===== src/rtl/tdc_pkg.sv =====
`default_nettype none
// +----------------------------------------------------------------------------
// | tdc_pkg : shared constants and FSM state type for the TDC post-processing path
// | Rev 1.0
// +----------------------------------------------------------------------------
package tdc_pkg;

  localparam int                TDC_DW       = 6;
  localparam logic [TDC_DW-1:0] TDC_CODE_MAX = '1;

  typedef enum logic [1:0] {
    ST_IDLE = 2'd0,
    ST_FILL = 2'd1,
    ST_RUN  = 2'd2
  } state_e;

endpackage
`default_nettype wire


===== src/rtl/tdc_code_avg_if.sv =====
`default_nettype none
// +----------------------------------------------------------------------------
// | tdc_code_avg_if : control, sample and result signals of the code averager
// | Rev 1.0
// +----------------------------------------------------------------------------
interface tdc_code_avg_if
  import tdc_pkg::*;
#(
  parameter int DW       = TDC_DW,
  parameter int AVG_LOG2 = 3,
  parameter int SCNT_W   = 8
);

  logic                   en;
  logic                   clr_stat;
  logic                   tdc_vld;
  logic [DW-1:0]          tdc_code;
  logic                   avg_vld;
  logic [DW+AVG_LOG2-1:0] avg_sum;
  logic [DW-1:0]          code_min;
  logic [DW-1:0]          code_max;
  logic [SCNT_W-1:0]      sat_cnt;
  logic                   filled;

  modport master (
    output en, clr_stat, tdc_vld, tdc_code,
    input  avg_vld, avg_sum, code_min, code_max, sat_cnt, filled
  );

  modport slave (
    input  en, clr_stat, tdc_vld, tdc_code,
    output avg_vld, avg_sum, code_min, code_max, sat_cnt, filled
  );

endinterface
`default_nettype wire


===== src/rtl/tdc_win_buf.sv =====
`default_nettype none
// +----------------------------------------------------------------------------
// | tdc_win_buf : N x DW circular window store, one write port, async read at addr
// | Rev 1.0
// +----------------------------------------------------------------------------
module tdc_win_buf #(
  parameter int DW = 6,
  parameter int AW = 3
) (
  input  wire logic          clk,
  input  wire logic          we,
  input  wire logic [AW-1:0] addr,
  input  wire logic [DW-1:0] wdata,
  output logic      [DW-1:0] rdata
);

  logic [DW-1:0] mem_q [2**AW];

  always_ff @(posedge clk) begin
    if (we) begin
      mem_q[addr] <= wdata;
    end
  end

  // Read returns the oldest sample, i.e. the one about to be overwritten.
  assign rdata = mem_q[addr];

endmodule
`default_nettype wire


===== src/rtl/tdc_code_avg.sv =====
`default_nettype none
// +----------------------------------------------------------------------------
// | tdc_code_avg : boxcar moving sum, min/max and saturation stats of TDC codes
// | Rev 1.0
// +----------------------------------------------------------------------------
module tdc_code_avg
  import tdc_pkg::*;
#(
  parameter int DW       = TDC_DW,
  parameter int AVG_LOG2 = 3,
  parameter int SCNT_W   = 8
) (
  input wire logic     clk,
  input wire logic     rst,
  tdc_code_avg_if.slave bus
);

  localparam int                SW         = DW + AVG_LOG2;
  localparam int                FW         = AVG_LOG2 + 1;
  localparam logic [FW-1:0]     C_LAST     = FW'((2**AVG_LOG2) - 1);
  localparam logic [DW-1:0]     C_CODE_MAX = '1;
  localparam logic [SCNT_W-1:0] C_SAT_MAX  = '1;

  state_e              state_q, state_d;
  logic [SW-1:0]       sum_q, sum_d;
  logic [AVG_LOG2-1:0] wptr_q, wptr_d;
  logic [FW-1:0]       fill_q, fill_d;
  logic                avg_vld_q, avg_vld_d;
  logic [SW-1:0]       avg_sum_q, avg_sum_d;
  logic [DW-1:0]       min_q, min_d;
  logic [DW-1:0]       max_q, max_d;
  logic [SCNT_W-1:0]   sat_q, sat_d;

  logic                accept;
  logic [DW-1:0]       old_code;
  logic [SW-1:0]       code_ext;
  logic [SW-1:0]       old_ext;
  logic                code_sat;
  logic [DW-1:0]       min_base;
  logic [DW-1:0]       max_base;
  logic [SCNT_W-1:0]   sat_base;

  assign accept   = bus.tdc_vld && bus.en && (state_q != ST_IDLE);
  assign code_ext = {{AVG_LOG2{1'b0}}, bus.tdc_code};
  assign old_ext  = {{AVG_LOG2{1'b0}}, old_code};
  assign code_sat = (bus.tdc_code == '0) || (bus.tdc_code == C_CODE_MAX);

  tdc_win_buf #(
    .DW (DW),
    .AW (AVG_LOG2)
  ) u_win_buf (
    .clk   (clk),
    .we    (accept && !rst),
    .addr  (wptr_q),
    .wdata (bus.tdc_code),
    .rdata (old_code)
  );

  always_ff @(posedge clk) begin
    if (rst) begin
      state_q   <= ST_IDLE;
      sum_q     <= '0;
      wptr_q    <= '0;
      fill_q    <= '0;
      avg_vld_q <= 1'b0;
      avg_sum_q <= '0;
      min_q     <= C_CODE_MAX;
      max_q     <= '0;
      sat_q     <= '0;
    end else begin
      state_q   <= state_d;
      sum_q     <= sum_d;
      wptr_q    <= wptr_d;
      fill_q    <= fill_d;
      avg_vld_q <= avg_vld_d;
      avg_sum_q <= avg_sum_d;
      min_q     <= min_d;
      max_q     <= max_d;
      sat_q     <= sat_d;
    end
  end

  always_comb begin
    state_d   = state_q;
    sum_d     = sum_q;
    wptr_d    = wptr_q;
    fill_d    = fill_q;
    avg_vld_d = 1'b0;
    avg_sum_d = avg_sum_q;

    case (state_q)
      ST_IDLE: begin
        if (bus.en) begin
          state_d = ST_FILL;
        end
      end
      ST_FILL: begin
        if (accept) begin
          sum_d  = sum_q + code_ext;
          wptr_d = wptr_q + AVG_LOG2'(1);
          fill_d = fill_q + FW'(1);
          if (fill_q == C_LAST) begin
            state_d   = ST_RUN;
            avg_vld_d = 1'b1;
            avg_sum_d = sum_d;
          end
        end
      end
      ST_RUN: begin
        if (accept) begin
          // Modular arithmetic in SW bits is exact: the true sum always fits.
          sum_d     = sum_q - old_ext + code_ext;
          wptr_d    = wptr_q + AVG_LOG2'(1);
          avg_vld_d = 1'b1;
          avg_sum_d = sum_d;
        end
      end
      default: begin
        state_d = ST_IDLE;
      end
    endcase

    if (!bus.en) begin
      state_d   = ST_IDLE;
      sum_d     = '0;
      wptr_d    = '0;
      fill_d    = '0;
      avg_vld_d = 1'b0;
      avg_sum_d = '0;
    end
  end

  // A clear that coincides with a sample is applied first, then the sample.
  always_comb begin
    min_base = bus.clr_stat ? C_CODE_MAX : min_q;
    max_base = bus.clr_stat ? '0 : max_q;
    sat_base = bus.clr_stat ? '0 : sat_q;
    min_d    = min_base;
    max_d    = max_base;
    sat_d    = sat_base;
    if (accept) begin
      if (bus.tdc_code < min_base) begin
        min_d = bus.tdc_code;
      end
      if (bus.tdc_code > max_base) begin
        max_d = bus.tdc_code;
      end
      if (code_sat && (sat_base != C_SAT_MAX)) begin
        sat_d = sat_base + SCNT_W'(1);
      end
    end
  end

  assign bus.avg_vld  = avg_vld_q;
  assign bus.avg_sum  = avg_sum_q;
  assign bus.code_min = min_q;
  assign bus.code_max = max_q;
  assign bus.sat_cnt  = sat_q;
  assign bus.filled   = (state_q == ST_RUN);

endmodule
`default_nettype wire


===== src/flat_wrapper.sv =====
// flat-port wrapper written by rule: the top's interface ports become plain ports
module tdc_code_avg_flat import tdc_pkg::*;
#(
  parameter int DW       = TDC_DW,
  parameter int AVG_LOG2 = 3,
  parameter int SCNT_W   = 8
)
  (clk, rst, bus_en, bus_clr_stat, bus_tdc_vld, bus_tdc_code, bus_avg_vld, bus_avg_sum, bus_code_min, bus_code_max, bus_sat_cnt, bus_filled);
  tdc_code_avg_if #(.DW(DW), .AVG_LOG2(AVG_LOG2), .SCNT_W(SCNT_W)) bus_i ();
  input wire logic clk;
  input wire logic rst;
  input wire logic [$bits(bus_i.en)-1:0] bus_en;
  input wire logic [$bits(bus_i.clr_stat)-1:0] bus_clr_stat;
  input wire logic [$bits(bus_i.tdc_vld)-1:0] bus_tdc_vld;
  input wire logic [$bits(bus_i.tdc_code)-1:0] bus_tdc_code;
  output wire logic [$bits(bus_i.avg_vld)-1:0] bus_avg_vld;
  output wire logic [$bits(bus_i.avg_sum)-1:0] bus_avg_sum;
  output wire logic [$bits(bus_i.code_min)-1:0] bus_code_min;
  output wire logic [$bits(bus_i.code_max)-1:0] bus_code_max;
  output wire logic [$bits(bus_i.sat_cnt)-1:0] bus_sat_cnt;
  output wire logic [$bits(bus_i.filled)-1:0] bus_filled;
  assign bus_i.en = bus_en;
  assign bus_i.clr_stat = bus_clr_stat;
  assign bus_i.tdc_vld = bus_tdc_vld;
  assign bus_i.tdc_code = bus_tdc_code;
  assign bus_avg_vld = bus_i.avg_vld;
  assign bus_avg_sum = bus_i.avg_sum;
  assign bus_code_min = bus_i.code_min;
  assign bus_code_max = bus_i.code_max;
  assign bus_sat_cnt = bus_i.sat_cnt;
  assign bus_filled = bus_i.filled;
  tdc_code_avg #(.DW(DW), .AVG_LOG2(AVG_LOG2), .SCNT_W(SCNT_W)) u_core (.clk(clk), .rst(rst), .bus(bus_i));
endmodule

===== config.mk =====
export PLATFORM = asap7
export DESIGN_NAME = tdc_code_avg_flat
export DESIGN_NICKNAME = d
export VERILOG_FILES = /design/src/rtl/tdc_pkg.sv /design/src/rtl/tdc_code_avg_if.sv /design/src/rtl/tdc_win_buf.sv /design/src/rtl/tdc_code_avg.sv /design/src/flat_wrapper.sv
export SDC_FILE = /design/constraint.sdc
export NUM_CORES = 1
export LEC_CHECK = 0
export BUFFER_PORTS_ARGS = -buffer_cell BUFx2_ASAP7_75t_R
export CORE_UTILIZATION = 25
export CORNER = WC
export CTS_CLUSTER_SIZE = 25
export DETAILED_ROUTE_END_ITERATION = 16
export SLEW_MARGIN = 20
export SYNTH_ARGS = -nofsm -noshare
export SYNTH_HDL_FRONTEND = slang
export SYNTH_HIERARCHICAL = 1
export SYNTH_MINIMUM_KEEP_SIZE = 0
export SYNTH_SLANG_ARGS = --single-unit
export TNS_END_PERCENT = 50

===== constraint.sdc =====
# times in ps, capacitances in fF
create_clock -name clk -period 765 [get_ports clk]
set_input_delay 114.75 -clock clk [delete_from_list [all_inputs] [get_ports clk]]
set_output_delay 114.75 -clock clk [all_outputs]
set_load 0.5 [all_outputs]

# After elaboration in Yosys (flattened, before gate mapping)
# Memories as Yosys holds them, arrays and structs flattened. A register that Yosys moved wholly into a read port is not among the register bits.
# Cells that the tools add are included.
# Widths: inputs -> output; s select.
[op_classes]
reduce_logical = 17
n_eq_ne = 8
bitwise_logic = 2
magnitude_cmp = 2
add_sub_neg = 6
muxes = 26
[ops]
columns = ["operator", "n"]
rows = [
  ["$mux 6", 6],
  ["$mux 9", 4],
  ["$pmux 9 s2", 2],
  ["$mux 8", 3],
  ["$add 9x6->9", 2],
  ["$sub 9x6->9", 1],
  ["$add 8x1->8 const B", 1],
  ["$ne 8x8->1 const B", 1],
  ["$eq 6x6->1 const B", 1],
  ["$gt 6x6->1", 1],
  ["$logic_not 6->1", 1],
  ["$lt 6x6->1", 1],
  ["$mux 3", 2],
  ["$ne 2x1->1 const B", 3],
  ["$pmux 2 s3", 1],
  ["$reduce_and 3->1", 2],
  ["$mux 1", 5],
  ["$add 4x1->4 const B", 1],
  ["$eq 4x3->1 const B", 1],
  ["$logic_and 1x1->1", 4],
  ["$mux 2", 2],
  ["$reduce_and 2->1", 2],
  ["$reduce_and 4->1", 1],
  ["$reduce_bool 2->1", 2],
  ["other kinds (9)", 11],
]
[totals]
ram_bits = 48
elab_cells = 71
out_inout_bits = 31
register_bits = 48
mem_count = 1
input_bits = 11
[memory_table]
columns = ["memory", "depth", "width", "read_ports", "rd_clocked_by_memory_dff", "wr", "line_no", "text"]
rows = [
  ["u_core.u_win_buf.mem_q", 8, 6, 1, 1, 1, "tdc_win_buf.sv:17", "logic [DW-1:0] mem_q [2**AW];"],
]

# Logic depth before layout (Yosys ltp)
# Gate-level depths: netlist of run 1.
[logic_depth]
ltp_word = 5
depth_mapped = 18
depth_no_buf = 17

# Cells and area by module
# The synthesis of run 1 kept the hierarchy.
[modules_own_cells]
columns = ["mod", "area_each_um2", "cells_per_inst", "n_inst", "seq_area_each_um2"]
rows = [
  ["tdc_code_avg", 50.126, 424, 1, 13.997],
  ["tdc_win_buf", 32.003, 253, 1, 13.997],
]

# Least setup slack after synthesis of run 1
# Ideal clock, no wire load.
[synth_timing]
kind = "register to register"
startpoint = "reg, netlist name u_core/wptr_q[0]"
endpoint = "reg u_core.sum_q[7]"
synth_period_minus_slack_ps = 863.2
arrival_time_ps = 835.1
path_slack_ps = -98.2
path_buffers = 1
setup_ps = 28.1
t_required_ps = 736.9
path_stages_with_launch = 18
cell_sequence = "DFFHQNx1 > INVx1 > BUFx2 > NAND2x1 > OA211x2 > OR4x1 > INVx1 > FAx1 > FAx1 > INVx1 > FAx1 > AO21x1 > AOI221x1 > OA21x2 > AO211x2 > OA211x2 > XNOR2x2 > AND2x2"
[synth_lines]
columns = ["element", "line_no", "text"]
rows = [
  ["end signal: assignment", "tdc_code_avg.sv:72", "sum_q <= sum_d;"],
  ["end: declaration", "tdc_code_avg.sv:25", "logic [SW-1:0] sum_q, sum_d;"],
]

==> impl_results.md, run 1 <==
- Status: finished, violations left
- Failing checks: setup timing
- CP Cell Sequence: INVx2 -> BUFx6f -> NAND2x1 -> OA211x2 -> OR4x1 -> INVx1 -> FAx1 -> FAx1 -> INVx1 -> FAx1 -> AO21x1 -> BUFx3 -> AOI221x1 -> OA21x2 -> AO211x2 -> OA211x2 -> XNOR2x2 -> AND2x2
- Max Slew Vio Count: 0
- Total gr overflow: 0
- Post-Syn Nets: 698
- Dpl cells: between 800 and 900
- Io pins: 42
- Syn avg cell area: 0.121 sq um
- N_diodes: 0
- Combinational cell fraction of total power: 0.243
- Final setup fails: 10
- Core Footprint: 322 sq um
- Critical Path RT: 846 ps
- Die width: 20.1 um
- RSZ-0062 raised after global routing: true
- Setup crit end kind: flip-flop
- Post-DP HPWL: between 1 and 1.5 mm
- Final instance area: 92.6 sq um
- Cells after Synth: 677
- Final ANT Viol Nets: 0
- Post-cts hold buffer count: 0
- Worst-Margin Slew: 166 ps
- Crit path DAT: ~930 ps
- Placement Setup Slack: -86.4 ps
- Reg2Reg Depth: 18
- Share of layout cells above drive strength 1: 0.384
- F_max: ~1200 MHz
- Die area: 405 sq um
- CP max stage cell: DFFHQNx1
- Clk Latency, worst-skew pair: roughly 100 ps
- Largest fanout on the critical path: 4
- Sequential power share: 0.428
- H-tree levels: 3
- Int Pwr: around 0.21 mW
- Largest net degree at the start of global routing: 30
- Hold crit path type: in2reg
- Via-to-Cell Ratio: between 6 and 7
- Seq cells post-synth: 96
- Warnings from Yosys: 34
- First-pass GRT wire length: 2.66 mm
- Clock transition at the registers of the reported paths: between 40 and 50 ps
- Commonest cells after routing, fill and taps aside: DFFHQNx1 (96), BUFx2 (93), INVx1 (83)
- Worst setup path category: reg2reg
- Setup tns final: -540 ps
- Drt total wl: 1.68 mm
- Root buf cell: BUFx4
- R2R setup slack: -79 ps
- Gpl congestion: approximately 0.54
- # rows: 66
- P&R area growth vs syn: 12.8%
- DR WL/cell: approximately 1.9 um
- CTS max path bufs: 2
- Net Sw Frac: 0.261
- Final nets: around 760
- Final hold vios: 0
- WL M2: about 770 um
- 1st-iter DRT viols: between 90 and 100
- Most Frequent Cell on Critical Path: FAx1
- Sequential share of the synthesized area: 0.341
- Clk sink count: 96
- Cell area after placement: between 80 and 90 sq um
- Total track usage: 0.0513
- Number of I/O port buffers: 41
- Mapped cell area: slightly above 80 sq um
- Critical Path Start Type: flip-flop
- Worst reg2reg startpoint: u_core/wptr_q[0]
- Tmin final: 844 ps
- Vias: slightly below 6000
- Clk pwr share: 0.329
- Final WS setup: -79.0 ps
- Initial DRT Pass Iterations: 4
- NetSw: 0.0755 mW
- Crit-path max cell delay: ~94 ps
- Hold Slack: about 71 ps
- Routed wl M3: approximately 780 um
- Synth unique cells: 38
- Post-route DRC: 0
- Commonest non-fill, non-tap cell in the layout: DFFHQNx1
- Ys flop type: DFFHQNx1
- Skew final: approximately 8.2 ps
- Reg2reg end: u_core/sum_q[7]
- Final Cycle Share: 1.10
- WHS Path Cells: 2
- Die Y: around 20 um
- Initial core utilization: 0.255
- Worst Hold Launch: rst
- CTS buffer count: 9
- Slew headroom: 0.480
- Peak supply drop: just over 1 mV
- Pleak: 1230 nW
- Fraction of synthesis flops using an asynchronous set or reset pin: 0
- CTS tree: done
- Max-cap violation count: 0
- DR WL M4: approximately 100 um
- P per Cell Area: around 3100 nW/um^2
- Post-route insts no fill: 879
- Hold Path Sink: u_core/bus.code_max[0]
- Vias in the first global route: between 5000 and 6000
[logic make-up (layout without fill, tap and decap cells)]
kind of cell,after synthesis,count (layout),synth area share
compound gates,172,172,0.227
xor+xnor,23,23,0.0451
fa+ha+maj,16,16,0.0344
buf+inv,144,214,0.105
flops,96,96,0.341
simple gates,226,226,0.248
[critical path: cells and delay by family (launching register included)]
family | cells | cell delay [ps]
adder cells (fa/ha/maj) | 3 | 189
flip-flops | 1 | 94
XOR/XNOR | 1 | 44
buffers and inverters | 5 | 153
AND/OR/NAND/NOR | 3 | 100
AO/OA/AOI/OAI | 6 | 244
[routing by layer]
layer  part of all wire  GRT usage  vias to the layer above
M3                 0.47     0.0974                      200
M5                0.018     0.0129                        2
M6                    0          0                        2
M4                0.058     0.0151                       29
M1                    -          -                     2357
M2                 0.46      0.125                     3212
M7                    0          0                        -
[synth_stat cells, types with 5 or more instances]
| cell type | number | area [sq um] |
|---|---|---|
| AND2x2 | 26 | 2.27 |
| BUFx3 | 12 | 1.05 |
| FAx1 | 10 | 2.04 |
| AOI21x1 | 9 | 1.05 |
| OA211x2 | 44 | 5.13 |
| AO21x1 | 64 | 5.60 |
| OR2x2 | 18 | 1.57 |
| AND3x1 | 21 | 1.84 |
| INVx1 | 86 | 3.76 |
| INVx2 | 5 | 0.292 |
| BUFx2 | 34 | 2.48 |
| XOR2x2 | 5 | 0.802 |
| NOR2x1 | 44 | 3.85 |
| DFFHQNx1 | 96 | 28.0 |
| OR4x1 | 12 | 1.22 |
| XNOR2x2 | 17 | 2.73 |
| OA21x2 | 31 | 3.16 |
| BUFx6f | 7 | 1.02 |
| OR3x1 | 23 | 2.01 |
| NAND2x1 | 64 | 5.60 |
| AND4x1 | 13 | 1.33 |
| MAJx2 | 6 | 0.787 |
[state kept, by name (all words and copies together) (netlist names)]
| signal | count |
|---|---|
| u_core/bus.code_max | 6 |
| u_core/bus.sat_cnt | 8 |
| u_core/wptr_q | 3 |
| u_core/bus.avg_vld | 1 |
| u_core/sum_q | 9 |
| u_core/bus.code_min | 6 |
| u_core/bus.avg_sum | 9 |
| u_core/u_win_buf/mem_q | 48 |
| u_core/fill_q | 4 |
| u_core/state_q | 2 |
[metrics by stage]
step,power (mW),utilization
floorplan,0.181,-
global placement,0.197,0.275
detailed placement,0.197,0.275
CTS,0.290,0.285
global route,0.298,0.287
finish,0.290,0.287
[layout make-up]
type	count	area, sq um
well taps	132	3.85
multi-input cells	437	45.6
repair buffers	108	8.38
clock buffers	13	2.43
inverters	91	4.11
clock inverters	2	0.233
fillers	1474	230
flip-flops and latches	96	28.0
[what timing repair did]
| action | CTS | global route |
|---|---|---|
| resized for setup | 13 | 6 |
| endpoints found under the setup margin | 12 | 10 |
| pin swaps | 8 | 3 |
| setup buffers | 4 | 7 |
[power by group through the flow]
stage	clock network, mW	registers (mW)	logic (mW)
5_1_grt	0.0999	0.124	0.0742
6_report	0.0954	0.124	0.0705
3_5_place_dp	0	0.129	0.0680
4_1_cts	0.0968	0.124	0.0693
3_3_place_gp	0	0.129	0.0677
2_1_floorplan	0	0.129	0.0525
[how the worst max path moves through the flow]
stage,slack (ps),start,end,cells after the start
floorplan,-81,u_core/wptr_q[0],u_core/sum_q[7],18
global placement,-77,u_core/wptr_q[0],u_core/sum_q[7],18
detailed placement,-86,u_core/wptr_q[0],u_core/sum_q[7],18
CTS,-82,u_core/wptr_q[1],u_core/sum_q[7],18
global route,-107,u_core/wptr_q[1],u_core/sum_q[7],18
finish,-79,u_core/wptr_q[0],u_core/sum_q[7],18
Power figures use the tool's default switching activity.
==> run 2, diff against run 1 <==
- CTS_BUF_LIST: unset -> BUFx16f_ASAP7_75t_R
==> impl_results.md, run 2 (synthesized netlist as in run 1, its figures left out) <==
- CTS max path bufs: 2 (unchanged)
- Number of I/O port buffers: 41 (unchanged)
- Final nets: 759 (-0.65%)
- Die Y: 20.1 um (unchanged)
- 1st-iter DRT viols: 73 (-21%)
- Final setup fails: 10 (unchanged)
- Setup crit end kind: flip-flop
- Clock transition at the registers of the reported paths: 19 ps (-25 ps)
- Slew headroom: 0.477 (-0.00326)
- WL M2: 765 um (-0.26%)
- # rows: 66 (unchanged)
- Final Cycle Share: 1.09 (-0.00846)
- Final ANT Viol Nets: 0 (unchanged)
- Root buf cell: BUFx16f
- Max Slew Vio Count: 0 (unchanged)
- P per Cell Area: 3520 nW/um^2 (+13%)
- Hold Slack: 99.7 ps (+28.9 ps)
- Status: finished, violations left
- Vias: 5812 (+0.17%)
- Initial core utilization: 0.255 (unchanged)
- Worst-Margin Slew: 167 ps (+1.04 ps)
- Total track usage: 0.0512 (-0.000103)
- Gpl congestion: 0.539 (unchanged)
- CTS tree: done
- Die width: 20.1 um (unchanged)
- N_diodes: 0 (unchanged)
- Peak supply drop: 1.47 mV (+41%)
- Via-to-Cell Ratio: 6.65 (+0.75%)
- Final hold vios: 0 (unchanged)
- DR WL M4: 107 um (+9.2%)
- H-tree levels: 3 (unchanged)
- Post-route DRC: 0 (unchanged)
- Commonest cells after routing, fill and taps aside: DFFHQNx1 (96), BUFx2 (87), INVx1 (83)
- Critical Path RT: 813 ps (-34 ps)
- Biggest register: u_core/u_win_buf/mem_q
- Hold crit path type: reg2reg
- Max-cap violation count: 0 (unchanged)
- DR WL/cell: 1.92 um (+0.69%)
- Post-DP HPWL: 1.27 mm (unchanged)
- Clk Latency, worst-skew pair: 68 ps (-32 ps)
- Io pins: 42 (unchanged)
- Core Footprint: 322 sq um (unchanged)
- Final WS setup: -72.5 ps (+6.47 ps)
- Clk sink count: 96 (unchanged)
- Overall Power: 0.330 mW (+14%)
- Largest net degree at the start of global routing: 30 (unchanged)
- Max reg flops: 48 (unchanged)
- Drt total wl: 1.68 mm (+0.12%)
- Largest fanout on the critical path: 4 (unchanged)
- Commonest non-fill, non-tap cell in the layout: DFFHQNx1
- Routed wl M3: 782 um (unchanged)
- P&R area growth vs syn: 14.0%
- Tmin final: 838 ps (-6.47 ps)
- Cell area after placement: 88.7 sq um (unchanged)
- Critical Path Start Type: flip-flop
- Skew final: 4.71 ps (-3.47 ps)
- F_max: 1190 MHz (+0.77%)
- Final instance area: 93.6 sq um (+1.1%)
- CTS buffer count: 9 (unchanged)
- Die area: 405 sq um (unchanged)
- Fill cells: 1459 (-1.0%)
- RSZ-0062 raised after global routing: true
- Crit path DAT: 885 ps (-40 ps)
- Pleak: 1250 nW (+2.1%)
- First-pass GRT wire length: 2.67 mm (+0.23%)
- Post-cts hold buffer count: 0 (unchanged)
- Initial DRT Pass Iterations: 4 (unchanged)
- Worst setup path category: reg2reg
- Vias in the first global route: 5281 (+0.38%)
- Share of layout cells above drive strength 1: 0.380 (-0.00415)
- Failing checks: setup timing
- Total gr overflow: 0 (unchanged)
[run 2: through the flow]
stage | utilization | worst slack [ps] | setup TNS (ps) | std cells
floorplan | - | -80.6 | -476 | 677
finish | 0.291 | -72.5 | -334 | 874
global placement | 0.275 | -76.6 | -466 | 853
detailed placement | 0.275 | -86.4 | -559 | 853
CTS | 0.290 | -75.7 | -365 | 873
global route | 0.291 | -106 | -644 | 874
[run 2: what timing repair did]
| item | 4_1_cts | 5_1_grt |
|---|---|---|
| gates resized for setup | 13 | 3 |
| pin swaps | 11 | 4 |
| setup buffers | 5 | 1 |
| setup endpoints to repair | 12 | 12 |
[run 2: metal layers]
layer,vias up,share of wire,track usage
M7,-,0,0
M6,0,0,0
M5,0,0.016,0.0108
M4,30,0.064,0.0156
M3,220,0.46,0.0978
M2,3215,0.45,0.125
M1,2347,-,-
[run 2: worst max-delay path, cell delays in order (launching register included)]
cell,delay [ps]
DFFHQNx1,86
INVx2,34
BUFx6f,34
NAND2x1,11
OA211x2,53
OR4x1,61
INVx1,23
FAx1,89
FAx1,56
INVx1,32
FAx1,44
AO21x1,42
BUFx3,28
AOI221x1,19
OA21x2,43
AO211x2,35
OA211x2,53
XNOR2x2,44
AND2x2,28
[run 2: power breakdown]
part	internal (mW)	switching (mW)	leakage (nW)
combinational	0.0378	0.0306	884
clock	0.0857	0.0489	89.8
sequential	0.123	0.00260	280
total	0.246	0.0821	1250
[run 2: path summary, 6_finish.rpt]
path,start,end,slack (ps),cells after the start
worst min register to register,u_core/u_win_buf/mem_q[6][0],u_core/u_win_buf/mem_q[6][0],100,2
worst max-delay path,u_core/wptr_q[0],u_core/sum_q[7],-73,18
worst min-delay path,u_core/u_win_buf/mem_q[6][0],u_core/u_win_buf/mem_q[6][0],100,2
worst max register to register,u_core/wptr_q[0],u_core/sum_q[7],-73,18
[run 2: area by class of cell]
class	count	area (sq um)	share of cell area
multi-input combinational	437	45.6	0.487
sequential	96	28.0	0.299
timing repair buffer	103	7.98	0.0852
inverter	91	4.11	0.0439
clock buffer	12	3.85	0.0411
tap	132	3.85	0.0411
clock inverter	3	0.292	0.00311
==> run 3, diff against run 2 <==
- SKIP_LAST_GASP: unset -> 1
- SLEW_MARGIN: 20 -> 10
==> impl_results.md, run 3 (synthesized netlist as in run 1, its figures left out) <==
- Final instance area: 93.5 sq um (-0.12%)
- Clk sink count: 96 (unchanged)
- Post-route DRC: 0 (unchanged)
- Area of the multi-input gates: 45.6 sq um (unchanged)
- Drt total wl: 1.68 mm (-0.12%)
- Setup crit end kind: flip-flop
- Crit path DAT: 886 ps (about the same)
- Cell area after placement: 88.7 sq um (unchanged)
- Status: finished, violations left
- First-pass GRT wire length: 2.67 mm (about the same)
- Initial core utilization: 0.255 (unchanged)
- Crit-path max cell delay: 89 ps (about the same)
- Io pins: 42 (unchanged)
- Die width: 20.1 um (unchanged)
- Final nets: 758 (-0.13%)
- Pleak: 1250 nW (-0.27%)
- Skew final: 4.68 ps (-0.0225 ps)
- Worst reg2reg startpoint: u_core/wptr_q[0]
- # rows: 66 (unchanged)
- Critical Path Start Type: flip-flop
- RSZ-0062 raised after global routing: true
- Total gr overflow: 0 (unchanged)
- Root buf cell: BUFx16f
- Final ANT Viol Nets: 0 (unchanged)
- CP Cell Sequence: INVx2 -> BUFx6f -> NAND2x1 -> OA211x2 -> OR4x1 -> INVx1 -> FAx1 -> FAx1 -> INVx1 -> FAx1 -> AO21x1 -> BUFx3 -> AOI221x1 -> OA21x2 -> AO211x2 -> OA211x2 -> XNOR2x2 -> AND2x2
- DR WL/cell: 1.92 um (about the same)
- Fill cells: 1460 (+0.069%)
- Clock transition at the registers of the reported paths: 19 ps (about the same)
- Commonest cells after routing, fill and taps aside: DFFHQNx1 (96), BUFx2 (87), INVx1 (83)
- CTS buffer count: 9 (unchanged)
- Final WS setup: -72.7 ps (-0.206 ps)
- CTS max path bufs: 2 (unchanged)
- Slew headroom: 0.476 (-0.00101)
- Worst Hold Launch: u_core/u_win_buf/mem_q[6][0]
- Overall Power: 0.330 mW (about the same)
- Post-cts hold buffer count: 0 (unchanged)
- Share of layout cells above drive strength 1: 0.379 (-0.000837)
- Final setup fails: 10 (unchanged)
- Clk Latency, worst-skew pair: 68 ps (about the same)
- P&R area growth vs syn: 13.9%
- CP startpoint: u_core/wptr_q[0]
- Hold crit path type: reg2reg
- Initial DRT Pass Iterations: 4 (unchanged)
- Critical Path RT: 813 ps (about the same)
- 1st-iter DRT viols: 94 (+29%)
- Sequential cell area: 28.0 sq um (unchanged)
- Final hold vios: 0 (unchanged)
- Via-to-Cell Ratio: 6.65 (about the same)
- Commonest non-fill, non-tap cell in the layout: DFFHQNx1
- CP max stage cell: FAx1
- Biggest register: u_core/u_win_buf/mem_q
- Worst-Margin Slew: 168 ps (+0.322 ps)
- Post-DP HPWL: 1.27 mm (unchanged)
- Vias: 5804 (-0.14%)
- Worst setup path category: reg2reg
- Core Footprint: 322 sq um (unchanged)
- Final Cycle Share: 1.10 (about the same)
- Die area: 405 sq um (unchanged)
- Number of I/O port buffers: 41 (unchanged)
- Max-cap violation count: 0 (unchanged)
- Total track usage: 0.0512 (about the same)
- Gpl congestion: 0.539 (unchanged)
- Vias in the first global route: 5278 (-0.057%)
- Post-layout util: 0.290 (-0.000362)
- Tmin final: 838 ps (+0.206 ps)
- Largest fanout on the critical path: 4 (unchanged)
- F_max: 1190 MHz (about the same)
- H-tree levels: 3 (unchanged)
- P per Cell Area: 3520 nW/um^2 (about the same)
- Largest net degree at the start of global routing: 30 (unchanged)
- CTS tree: done
- Max reg flops: 48 (unchanged)
- Most Frequent Cell on Critical Path: FAx1
- Peak supply drop: 1.47 mV (about the same)
- Max Slew Vio Count: 0 (unchanged)
- Die Y: 20.1 um (unchanged)
- N_diodes: 0 (unchanged)
- Failing checks: setup timing
## run 3: area by class of cell
class                   instances  share of cell area
clock inverters                 3             0.00312
multi-input cells             437               0.487
flip-flops and latches         96               0.299
inverters                      91              0.0440
clock buffers                  12              0.0412
well taps                     132              0.0412
repair buffers                102              0.0840
## run 3: worst max-delay path, delay by kind of cell (launching register included)
kind	cells	cell delay, ps
XOR/XNOR	1	44
flip-flops	1	86
AO/OA/AOI/OAI	6	245
AND/OR/NAND/NOR	3	100
buffers and inverters	5	152
adder cells (fa/ha/maj)	3	190
## run 3: where the power goes
part,switching [mW],leakage (nW),internal (mW)
Sequential,0.00260,280,0.123
Combinational,0.0305,881,0.0377
Clock,0.0490,89.8,0.0857
## run 3: stage by stage
stage | hold WS [ps] | TNS, ps | instances | worst slack, ps
CTS | 99.4 | -369 | 873 | -77.4
detailed placement | 97.0 | -559 | 853 | -86.4
global placement | 97.7 | -466 | 853 | -76.6
floorplan | 94.6 | -476 | 677 | -80.6
finish | 100 | -352 | 873 | -72.7
global route | 102 | -657 | 873 | -106
## run 3: worst paths after layout
kind | to | slack [ps] | cells after the start
max | u_core/sum_q[7] | -73 | 18
min | u_core/u_win_buf/mem_q[6][0] | 100 | 2
max reg2reg | u_core/sum_q[7] | -73 | 18
min reg2reg | u_core/u_win_buf/mem_q[6][0] | 100 | 2
## run 3: routing by layer
layer	wire length, um	share of wire	global-route usage
M7	0	0	0
M6	0	0	0
M5	27	0.016	0.0108
M4	108	0.064	0.0156
M3	780	0.46	0.0978
M2	763	0.45	0.125
## run 3: timing repair
action	in CTS	in global routing
gates resized for setup	11	3
endpoints found under the setup margin	12	12
setup buffers	5	0
pin swaps	10	4
